File: config.mk
export PLATFORM = asap7
export DESIGN_NAME = stream_mux_rr
export DESIGN_NICKNAME = d
export VERILOG_FILES = /design/src/rtl/stream_mux_pkg.sv /design/src/rtl/rr_arbiter.sv /design/src/rtl/stream_mux_rr.sv
export SDC_FILE = /design/constraint.sdc
export NUM_CORES = 1
export LEC_CHECK = 0
export BUFFER_PORTS_ARGS = -buffer_cell BUFx2_ASAP7_75t_R
export CORE_MARGIN = 1
export CORE_UTILIZATION = 35
export CORNER = WC
export DETAILED_ROUTE_END_ITERATION = 6
export PLACE_DENSITY_LB_ADDON = 0.12
export SLEW_MARGIN = 40
export SYNTH_ARGS = -nofsm -noshare
export SYNTH_HDL_FRONTEND = slang
export SYNTH_SLANG_ARGS = --single-unit
File: constraint.sdc
# times in ps, capacitances in fF
create_clock -name clk -period 1580 [get_ports clk]
set_clock_uncertainty 5 [all_clocks]
set_input_delay 158 -clock clk [delete_from_list [all_inputs] [get_ports clk]]
set_output_delay 158 -clock clk [all_outputs]
set_load 10 [all_outputs]
File: src/rtl/stream_mux_pkg.sv
// Shared constants for the registered N-channel stream multiplexer.
// Arbitration mode encodings and default sizing.
package stream_mux_pkg;
    localparam logic MODE_RR    = 1'b0;
    localparam logic MODE_FIXED = 1'b1;

    localparam int DEF_N_CH = 4;
    localparam int DEF_W    = 8;
    localparam int DEF_CNTW = 16;
endpackage

File: src/rtl/rr_arbiter.sv
// Combinational arbiter: round-robin search starting at ptr, or lowest index first.
// Zero latency; no state, so backpressure is handled by the caller.
module rr_arbiter
    import stream_mux_pkg::*;
#(
    parameter int N_CH = DEF_N_CH,
    parameter int SELW = $clog2(N_CH)
) (
    input  logic [N_CH-1:0] req,
    input  logic [SELW-1:0] ptr,
    input  logic            mode,
    output logic [N_CH-1:0] gnt,
    output logic [SELW-1:0] gnt_idx,
    output logic            any
);

    always_comb begin
        int              start;
        int              idx;
        logic [SELW-1:0] idx_s;
        gnt     = '0;
        gnt_idx = '0;
        any     = |req;
        idx     = 0;
        idx_s   = '0;
        start   = (mode == MODE_FIXED) ? 0 : int'(ptr);
        // Walk the search order backwards so the earliest requester is written last.
        for (int k = N_CH - 1; k >= 0; k--) begin
            idx   = (start + k) % N_CH;
            idx_s = SELW'(idx);
            if (req[idx_s]) begin
                gnt_idx = idx_s;
            end
        end
        if (any) begin
            gnt[gnt_idx] = 1'b1;
        end
    end

endmodule

File: src/rtl/stream_mux_rr.sv
// N-channel stream mux: arbitrates inputs into one registered output stage, counts transfers.
// Latency 1 cycle from input handshake to out_valid; stalls hold the output and drop all in_ready.
module stream_mux_rr
    import stream_mux_pkg::*;
#(
    parameter  int N_CH = DEF_N_CH,
    parameter  int W    = DEF_W,
    parameter  int CNTW = DEF_CNTW,
    localparam int SELW = $clog2(N_CH)
) (
    input  logic              clk,
    input  logic              reset,
    input  logic              mode,
    input  logic [N_CH-1:0]   in_valid,
    input  logic [N_CH*W-1:0] in_data,
    output logic [N_CH-1:0]   in_ready,
    output logic              out_valid,
    output logic [W-1:0]      out_data,
    output logic [SELW-1:0]   out_sel,
    input  logic              out_ready,
    output logic [CNTW-1:0]   xfer_cnt
);

    logic            out_valid_q, out_valid_d;
    logic [W-1:0]    out_data_q, out_data_d;
    logic [SELW-1:0] out_sel_q, out_sel_d;
    logic [SELW-1:0] ptr_q, ptr_d;
    logic [CNTW-1:0] cnt_q, cnt_d;

    logic            load;
    logic            any;
    logic [N_CH-1:0] gnt;
    logic [SELW-1:0] gnt_idx;

    rr_arbiter #(.N_CH(N_CH), .SELW(SELW)) u_arb (
        .req     (in_valid),
        .ptr     (ptr_q),
        .mode    (mode),
        .gnt     (gnt),
        .gnt_idx (gnt_idx),
        .any     (any)
    );

    assign load     = !out_valid_q || out_ready;
    assign in_ready = (load && !reset) ? gnt : '0;

    always_comb begin
        out_valid_d = out_valid_q;
        out_data_d  = out_data_q;
        out_sel_d   = out_sel_q;
        ptr_d       = ptr_q;
        cnt_d       = cnt_q;
        if (load) begin
            out_valid_d = any;
            if (any) begin
                out_data_d = in_data[int'(gnt_idx)*W +: W];
                out_sel_d  = gnt_idx;
                if (mode == MODE_RR) begin
                    ptr_d = (gnt_idx == SELW'(N_CH - 1)) ? '0 : gnt_idx + SELW'(1);
                end
            end
        end
        if (out_valid_q && out_ready && (cnt_q != '1)) begin
            cnt_d = cnt_q + CNTW'(1);
        end
    end

    always_ff @(posedge clk) begin
        if (reset) begin
            out_valid_q <= 1'b0;
            out_data_q  <= '0;
            out_sel_q   <= '0;
            ptr_q       <= '0;
            cnt_q       <= '0;
        end else begin
            out_valid_q <= out_valid_d;
            out_data_q  <= out_data_d;
            out_sel_q   <= out_sel_d;
            ptr_q       <= ptr_d;
            cnt_q       <= cnt_d;
        end
    end

    assign out_valid = out_valid_q;
    assign out_data  = out_data_q;
    assign out_sel   = out_sel_q;
    assign xfer_cnt  = cnt_q;

endmodule

==> impl_metrics.tcl, run 1 <==
set metrics [dict create \
    status "complete, no violations" \
    end_kind "output port" \
    relSlewSlack_pct 48.4 \
    p_per_area_nw_per_um2 1410 \
    cp_data_required_time_ps 1417 \
    routed_wl_um 655 \
    cts-htree-levels 2 \
    dpl.hpwl_um 512 \
    crit_arrival_ps 683 \
    syn_nets 289 \
    clk_latency_ps 75 \
    cts_setup_buffers 0 \
    fp.coreArea_um2 81.8 \
    ys_types 36 \
    wl_per_cell_um 1.77 \
    drtPass1Iterations 2 \
    finalWeightedCongestion 0.520 \
    grt_pass1_wl_um 1040 \
    grt_usage_pct 6.44 \
    rsz0062_at_grt "false" \
    yosysTopAreaCell "DFFHQNx1" \
    finalNetCount 344 \
    die_width_um 11.2 \
    grt_busiest_layer "M2" \
    min_path_type "register to register" \
    cp-start-kind "register" \
    grt_start_max_net_pins 24 \
    die_height_um 11.2 \
    irDropWorstVdd_uv 338 \
    cp_max_fo 11 \
    dieArea_um2 126 \
    drc 0 \
    p_leak_nw 421 \
    num_vias 2336 \
    setup_viol 0 \
    synth_top_area_share_pct 28.4 \
    cts_max_path_buffers 2 \
    ctsResizeCount 0 \
    grt-ovfl-total 0 \
    ys.flop_type "DFFHQNx1" \
    drive_gt1_share_pct 44.9 \
    synth_area_leaders "DFFHQNx1 (28%), AND2x2 (5.9%), INVx1 (5.6%)" \
    cts-buffers-inserted 5 \
    first_global_vias 2306 \
    avgViaCountPerCell 6.30 \
    start_util_pct 36.4 \
    grt_use_m2_pct 15.1 \
    synth_area_um2 29.8 \
    finalHoldViolations 0 \
    io_buffers 70 \
    ys_ff_latch 29 \
    area_growth_pct 17.1 \
    slew_viol_final 0 \
    grtUsagem3_pct 11.4 \
    fmax_ghz 1.18 \
    grt.m4_usage_pct 2.13 \
    synth_warnings 1 \
    holdBufCountCts 0 \
    fin_tns_setup_ps 0 \
    fin_cells 371 \
    num_rows 33 \
    worst_slew_pin_slew_ps 165 \
    syn_area_per_cell_um2 0.120 \
    fin_crit_ps 846 \
    ant_nets 0 \
    clk_pin_slew_ps 47 \
    worst_hold_slack_ps 78.6 \
    first_iter_violations 73 \
    cts-root-buf "BUFx2" \
    fin_crit_sh_pct 53.5 \
    n_antenna_cell 0 \
    dp_cells 363 \
    cts.sink_count 29 \
    netlist_instances 249 \
    tritoncts "done" \
    yosysSeqAreaShare_pct 28.4 \
    synthArstFlopShare_pct 0 \
    pin_count 71 \
    crit_type "register to output port" \
    maxCapViolations 0 \
]
==> final timing paths <==
check / startpoint / end / slack, ps / depth (start not counted)
max: ptr_q[0] / in_ready[0] / 734 / 8
min reg2reg: xfer_cnt[15] / xfer_cnt[15] / 79 / 1
min: xfer_cnt[15] / xfer_cnt[15] / 79 / 1
max reg2reg: ptr_q[0] / out_data[3] / 982 / 7
==> critical path, cell delays in order (launching register included) <==
cell      delay (ps)
DFFHQNx1         142
NOR2x2            57
AO222x2           76
AO21x2            51
AOI22x1           67
NAND2x1           67
OR4x1             70
INVx1             16
BUFx2             58
==> state kept, by name, summed over array words and instances, names as in the netlist <==
| name | flops |
|---|---|
| out_data | 8 |
| out_sel | 2 |
| out_valid | 1 |
| ptr_q | 2 |
| xfer_cnt | 16 |
==> per-stage QoR <==
step / setup WS (ps) / util, % / instance area, µm² / total power [mW]
6_report: 734 / 42.7 / 34.9 / 0.0492
5_1_grt: 703 / 42.7 / 34.9 / 0.0509
4_1_cts: 737 / 42.7 / 34.9 / 0.0495
3_5_place_dp: 774 / 41.9 / 34.3 / 0.0397
3_3_place_gp: 778 / 41.9 / 34.2 / 0.0397
2_1_floorplan: 862 / - / 29.8 / 0.0382
==> cell usage after synthesis (6+ instances only) <==
master / n
OR3x1: 8
NOR2x1: 12
BUFx6f: 11
OR2x2: 6
OR4x1: 9
AND3x1: 12
AND4x1: 7
AO221x1: 8
AND2x2: 20
BUFx2: 9
AO21x1: 11
INVx1: 38
OA211x2: 12
OA21x2: 7
NAND2x1: 16
DFFHQNx1: 29
==> final cells by class <==
cell class | instances | area, µm²
fill | 478 | 46.9
multi-input combinational | 159 | 17.0
sequential | 29 | 8.46
clock inverter | 1 | 0.0729
tap | 66 | 1.92
inverter | 38 | 1.68
timing repair buffer | 71 | 5.18
clock buffer | 7 | 0.554
==> where the power goes <==
group | internal, mW | leakage, nW | switching (mW) | total (mW)
registers | 0.0185 | 77.5 | 0.00106 | 0.0197
logic | 0.00791 | 335 | 0.0110 | 0.0193
clock network | 0.00411 | 8.60 | 0.00616 | 0.0103
total | 0.0306 | 421 | 0.0182 | 0.0492
==> placed cells by master (no fill, tap or decap), types with 2 or more instances in the layout <==
cell type,count
AOI21x1,3
AND2x2,20
AND3x1,12
AND4x1,7
BUFx2,77
OA211x2,12
AOI211x1,4
AND2x4,2
XNOR2x2,2
AO21x1,11
INVx1,37
OA21x2,7
OR2x2,6
OR3x1,8
OR4x1,9
DFFHQNx1,29
OAI21x1,4
AOI221x1,2
AO221x2,2
NAND2x1,16
NOR2x1,12
AO32x1,3
AO221x1,8
==> cells by family after synthesis <==
family | after synthesis | share of synthesized area [%]
buf+inv | 61 | 14.4
compound gates | 61 | 25.9
flops | 29 | 28.4
simple gates | 95 | 29.6
xor+xnor | 3 | 1.66
==> routing by layer <==
layer	up-vias	routed length, µm
M7	-	0
M6	0	0
M5	0	45
M4	50	50
M3	117	292
M2	1207	267
M1	962	-
Power figures use the tool's default switching activity.
==> run 2, diff against run 1 <==
==> constraint.sdc (replaced) <==
# times in ps, capacitances in fF
create_clock -name clk -period 850 [get_ports clk]
set_clock_uncertainty 5 [all_clocks]
set_input_delay 85 -clock clk [delete_from_list [all_inputs] [get_ports clk]]
set_output_delay 85 -clock clk [all_outputs]
set_load 10 [all_outputs]
==> run 2 against run 1 <==
Hold slack lost 34 ps. Setup slack lost 650 ps. Die area is the same. Critical endpoint unchanged. Register-to-register slack lost 720 ps. Critical path depth is the same. Global-route usage shrank 0.17 points. Cell area grew 0.25%. Largest cell class unchanged. Clock power grew 95%. Via count grew 0.77%.
==> impl_metrics.tcl, run 2 (synthesis results as in run 1) <==
set metrics [dict create \
    status "complete, no violations" \
    rrSetupSlack_ps 263 \
    r2r_start "ptr_q[0]" \
    fin_crit_sh_pct 90.1 \
    drive_gt1_share_pct 44.9 \
    cts_max_path_buffers 2 \
    holdBufCountCts 0 \
    min_path_type "input port to register" \
    setup_viol 0 \
    clk_latency_ps 74 \
    path_cells "NOR2x2 -> AO222x2 -> AO21x2 -> AOI22x1 -> NAND2x1 -> OR4x1 -> INVx1 -> BUFx2" \
    first_iter_violations 26 \
    finalWeightedCongestion 0.512 \
    cp_max_fo 11 \
    num_vias 2354 \
    drc 0 \
    final_cell_mix "BUFx2 (77), INVx1 (37), DFFHQNx1 (29)" \
    min_from "reset" \
    fp.coreArea_um2 81.8 \
    die_height_um 11.2 \
    n_antenna_cell 0 \
    first_global_vias 2263 \
    r2r-end "out_data[3]" \
    crit_arrival_ps 676 \
    slowest_delay_ps 141 \
    cpMaxStageDelayCell "DFFHQNx1" \
    clk_pin_slew_ps 46 \
    dpl.hpwl_um 507 \
    drtPass1Iterations 3 \
    slew_viol_final 0 \
    grt-ovfl-total 0 \
    grt_start_max_net_pins 24 \
    routed_wl_um 645 \
    ctsResizeCount 0 \
    cts-root-buf "BUFx2" \
    largest_register_ffs 16 \
    fmax_ghz 1.31 \
    cp-start-kind "register" \
    tritoncts "done" \
    io_buffers 70 \
    ant_nets 0 \
    wl_per_cell_um 1.74 \
    cp_data_required_time_ps 760 \
    final_common_cell "BUFx2" \
    cts_setup_buffers 0 \
    num_rows 33 \
    area_growth_pct 17.4 \
    dieArea_um2 126 \
    critPathBufInv 2 \
    cts.sink_count 29 \
    nFillCells 462 \
    worst_slew_pin_slew_ps 149 \
    p_per_area_nw_per_um2 2630 \
    fin_util_pct 42.8 \
    relSlewSlack_pct 53.5 \
    rsz0062_at_grt "false" \
    power_uw 92.2 \
    grt_usage_pct 6.28 \
    finalHoldViolations 0 \
    pin_count 71 \
    cts-htree-levels 2 \
    p_leak_nw 423 \
    reg2regPathDepth 7 \
    grt_pass1_wl_um 1020 \
    avgViaCountPerCell 6.35 \
    whs_path_depth 2 \
    critPathTopFamily "compound AO/OA/AOI/OAI gates" \
    end_kind "output port" \
    fin_tns_setup_ps 0 \
    irDropWorstVdd_uv 657 \
    die_width_um 11.2 \
    fin_crit_ps 766 \
    start_util_pct 36.4 \
    crit_type "register to output port" \
    finalNetCount 345 \
    maxCapViolations 0 \
    cts-buffers-inserted 5 \
    min_to "xfer_cnt[15]" \
]
run 2: changes by cell type in the layout (fill, tap and decap cells not counted):
cell,delta
BUFx10,+1
BUFx4f,-1
run 2: report_power, final:
group / internal, mW / switching (mW) / leakage (nW)
Clock: 0.00894 / 0.0111 / 10.0
Sequential: 0.0345 / 0.00197 / 77.5
Combinational: 0.0148 / 0.0205 / 336
Total: 0.0582 / 0.0335 / 423
run 2: final cells by class:
cell class                 count  area [µm²]  share of cell area (%)
clock buffer                   6       0.569                    1.63
clock inverter                 1      0.0729                   0.208
inverter                      38        1.68                    4.79
multi-input combinational    159        17.0                    48.7
sequential                    29        8.46                    24.2
tap                           66        1.92                    5.50
timing repair buffer          72        5.25                    15.0
run 2: worst max path at each step:
stage | from | to | depth (start not counted)
floorplan | ptr_q[0] | in_ready[0] | 9
global placement | ptr_q[0] | in_ready[0] | 8
detailed placement | ptr_q[0] | in_ready[0] | 8
CTS | ptr_q[0] | in_ready[0] | 8
global route | ptr_q[0] | in_ready[0] | 8
finish | ptr_q[0] | in_ready[0] | 8
run 2: stage by stage:
step	hold slack (ps)	worst slack [ps]	std cells	cell area, µm²
floorplan	76.6	277	249	29.8
global placement	79.5	184	364	34.3
detailed placement	79.8	178	364	34.3
CTS	44.9	83.9	371	35.0
global route	42.9	46.2	371	35.0
finish	44.7	83.7	371	35.0
run 2: layer usage:
layer | vias to the layer above | wire [µm] | global-route usage [%]
M7 | - | 0 | 0
M6 | 0 | 0 | 0
M5 | 0 | 49 | 3.05
M4 | 49 | 56 | 2.13
M3 | 124 | 284 | 11.4
M2 | 1218 | 255 | 14.2
M1 | 963 | - | -
==> run 3, diff against run 2 <==
--- a/config.mk
+++ b/config.mk
@@ -14,4 +14,6 @@
 export SLEW_MARGIN = 40
 export SYNTH_ARGS = -nofsm -noshare
 export SYNTH_HDL_FRONTEND = slang
+export SYNTH_HIERARCHICAL = 1
+export SYNTH_MINIMUM_KEEP_SIZE = 0
 export SYNTH_SLANG_ARGS = --single-unit
==> run 3 against run 2 <==
Setup slack gained 24 ps. Sequential power down 3%. Global-route usage decreased by 0.15 points. Flip-flop and latch count is the same. Combinational power up 2%. Non-clock buffer count decreased by 1. Hold slack worse by 17 ps. Routed wire length is 5.0% lower. First-iteration DRC count is 23% lower. Utilization shrank 0.11 points.
==> impl_metrics.tcl, run 3 <==
set metrics [dict create \
    synth_fa_ha_area_share_pct 0 \
    synthArstFlopShare_pct 0 \
    fin_tns_setup_ps 0 \
    cts-root-buf "BUFx2" \
    clk_pin_slew_ps 50 \
    netlist_instances 269 \
    fin_crit_ps 742 \
    cp_data_required_time_ps 897 \
    cpMostUsedCell "OA211x2" \
    pin_count 71 \
    path_cells "INVx1 -> INVx1 -> OA21x2 -> OA211x2 -> AO221x2 -> AO21x1 -> NAND2x1 -> BUFx5 -> NAND2x1 -> OA211x2 -> OAI21x1 -> OA211x2" \
    synth_area_leaders "DFFHQNx1 (28%), OA211x2 (9.7%), INVx1 (7.3%)" \
    grt_pass1_wl_um 1000 \
    fin_crit_sh_pct 87.3 \
    first_global_vias 2345 \
    ys.flop_type "DFFHQNx1" \
    cts-htree-levels 2 \
    routed_wl_um 613 \
    area_growth_pct 20.0 \
    layout_setup_ws_ps 108 \
    ys_ff_latch 29 \
    dr_wl_m3_um 289 \
    syn_nets 309 \
    synth_warnings 33 \
    min_path_type "input port to register" \
    avgViaCountPerCell 5.95 \
    holdBufCountCts 0 \
    r2r-end "out_data[6]" \
    yosysMostFrequentCell "INVx1" \
    ys_types 33 \
    dieArea_um2 127 \
    synth_area_um2 30.1 \
    synth_compound_area_share_pct 25.7 \
    largest_register_ffs 16 \
    ctsResizeCount 0 \
    ys_top_cells_by_count "INVx1 (50), DFFHQNx1 (29), OA211x2 (25)" \
    cts-buffers-inserted 5 \
    dpl.hpwl_um 482 \
    synth-xor-area-share_pct 4.45 \
    final_common_cell "BUFx2" \
    finalNetCount 364 \
    fp.coreArea_um2 84.8 \
    synth_comb_area_leader "simple AND/OR/NAND/NOR gates" \
    startpoint "ptr_q[0]" \
    r2r_start "ptr_q[0]" \
    reg2regPathDepth 12 \
    grt_usage_pct 6.13 \
    drive_gt1_share_pct 47.1 \
    cts_max_path_buffers 2 \
    cp_max_fo 17 \
    yosysTopAreaCell "DFFHQNx1" \
    rsz0062_at_grt "false" \
    num_vias 2337 \
    synth_top_area_share_pct 28.1 \
    finalHoldViolations 0 \
    cp-start-kind "register" \
    relSlewSlack_pct 49.2 \
    cpMaxStageDelayCell "BUFx5" \
    die_width_um 11.3 \
    crit_arrival_ps 789 \
    rrSetupSlack_ps 108 \
    status "complete, no violations" \
    n_antenna_cell 0 \
    grt_start_max_net_pins 27 \
    tritoncts "done" \
    nFillCells 483 \
    die_height_um 11.3 \
    maxCapViolations 0 \
    routed-wl-m4_um 64 \
    io_buffers 70 \
    start_util_pct 35.5 \
    wl_per_cell_um 1.56 \
    end_kind "register" \
    dp_slack_ps 117 \
    finalWeightedCongestion 0.515 \
    slew_viol_final 0 \
    slowest_delay_ps 86 \
    grt-ovfl-total 0 \
    num_rows 34 \
    drc 0 \
    yosys.area_share.simple_pct 28.3 \
    fmax_ghz 1.35 \
    cts_setup_buffers 0 \
    drtPass1Iterations 2 \
    ant_nets 0 \
    clk_latency_ps 74 \
    yosysSeqAreaShare_pct 28.1 \
    setup.worst_path.end "out_data[6]" \
    p_per_area_nw_per_um2 2520 \
    setup_viol 0 \
    wl_m2_um 226 \
    syn_area_per_cell_um2 0.112 \
    cts.sink_count 29 \
    p_leak_nw 449 \
    irDropWorstVdd_uv 645 \
    first_iter_violations 20 \
    worst_slew_pin_slew_ps 163 \
    crit_type "register to register" \
    final_cell_mix "BUFx2 (76), INVx1 (49), DFFHQNx1 (29)" \
]
run 3: cells by family after synthesis:
group           after synthesis
simple gates                 91
buf+inv                      74
compound gates               67
flops                        29
xor+xnor                      8
run 3: final cells by class:
cell class | count | area [µm²] | share of cell area, %
Multi-Input combinational cell | 166 | 17.6 | 48.7
Sequential cell | 29 | 8.46 | 23.4
Timing Repair Buffer | 71 | 5.22 | 14.4
Inverter | 51 | 2.26 | 6.25
Tap cell | 68 | 1.98 | 5.48
Clock buffer | 7 | 0.554 | 1.53
Clock inverter | 1 | 0.0729 | 0.202
run 3: how the worst min path moves through the flow:
stage / depth (start not counted) / startpoint / to
CTS: 2 / reset / xfer_cnt[6]
global placement: 1 / xfer_cnt[15] / xfer_cnt[15]
global route: 2 / reset / xfer_cnt[6]
detailed placement: 1 / xfer_cnt[15] / xfer_cnt[15]
floorplan: 1 / xfer_cnt[15] / xfer_cnt[15]
finish: 2 / reset / xfer_cnt[6]
run 3: where the power goes:
part           internal, mW  switching, mW
logic                0.0151         0.0209
clock network       0.00763         0.0117
registers            0.0344       0.000865
total                0.0571         0.0334
run 3: per-layer routing:
layer  vias up  track usage (%)  share of wire [%]
M3         116             11.9                 47
M7           -                0                  0
M2        1188             12.0                 37
M1         994                -                  -
M4          39             3.84                 10
M6           0                0                  0
M5           0             2.31                5.5
run 3: critical path, delay by kind of cell (launching register included):
| family | cells | cell delay [ps] |
|---|---|---|
| buffers and inverters | 3 | 197 |
| AND/OR/NAND/NOR | 2 | 102 |
| AO/OA/AOI/OAI | 7 | 327 |
| flip-flops | 1 | 81 |
run 3: metrics by stage:
step	total power, mW	cells	instance area [µm²]	hold slack (ps)	util (%)
after floorplan	0.0679	269	30.1	73.1	-
after CTS	0.0916	393	36.2	28.9	42.7
after global placement	0.0731	385	35.5	77.1	41.9
final	0.0910	393	36.2	27.8	42.7
after detailed placement	0.0733	385	35.5	76.8	41.9
after global routing	0.0941	393	36.2	26.3	42.7
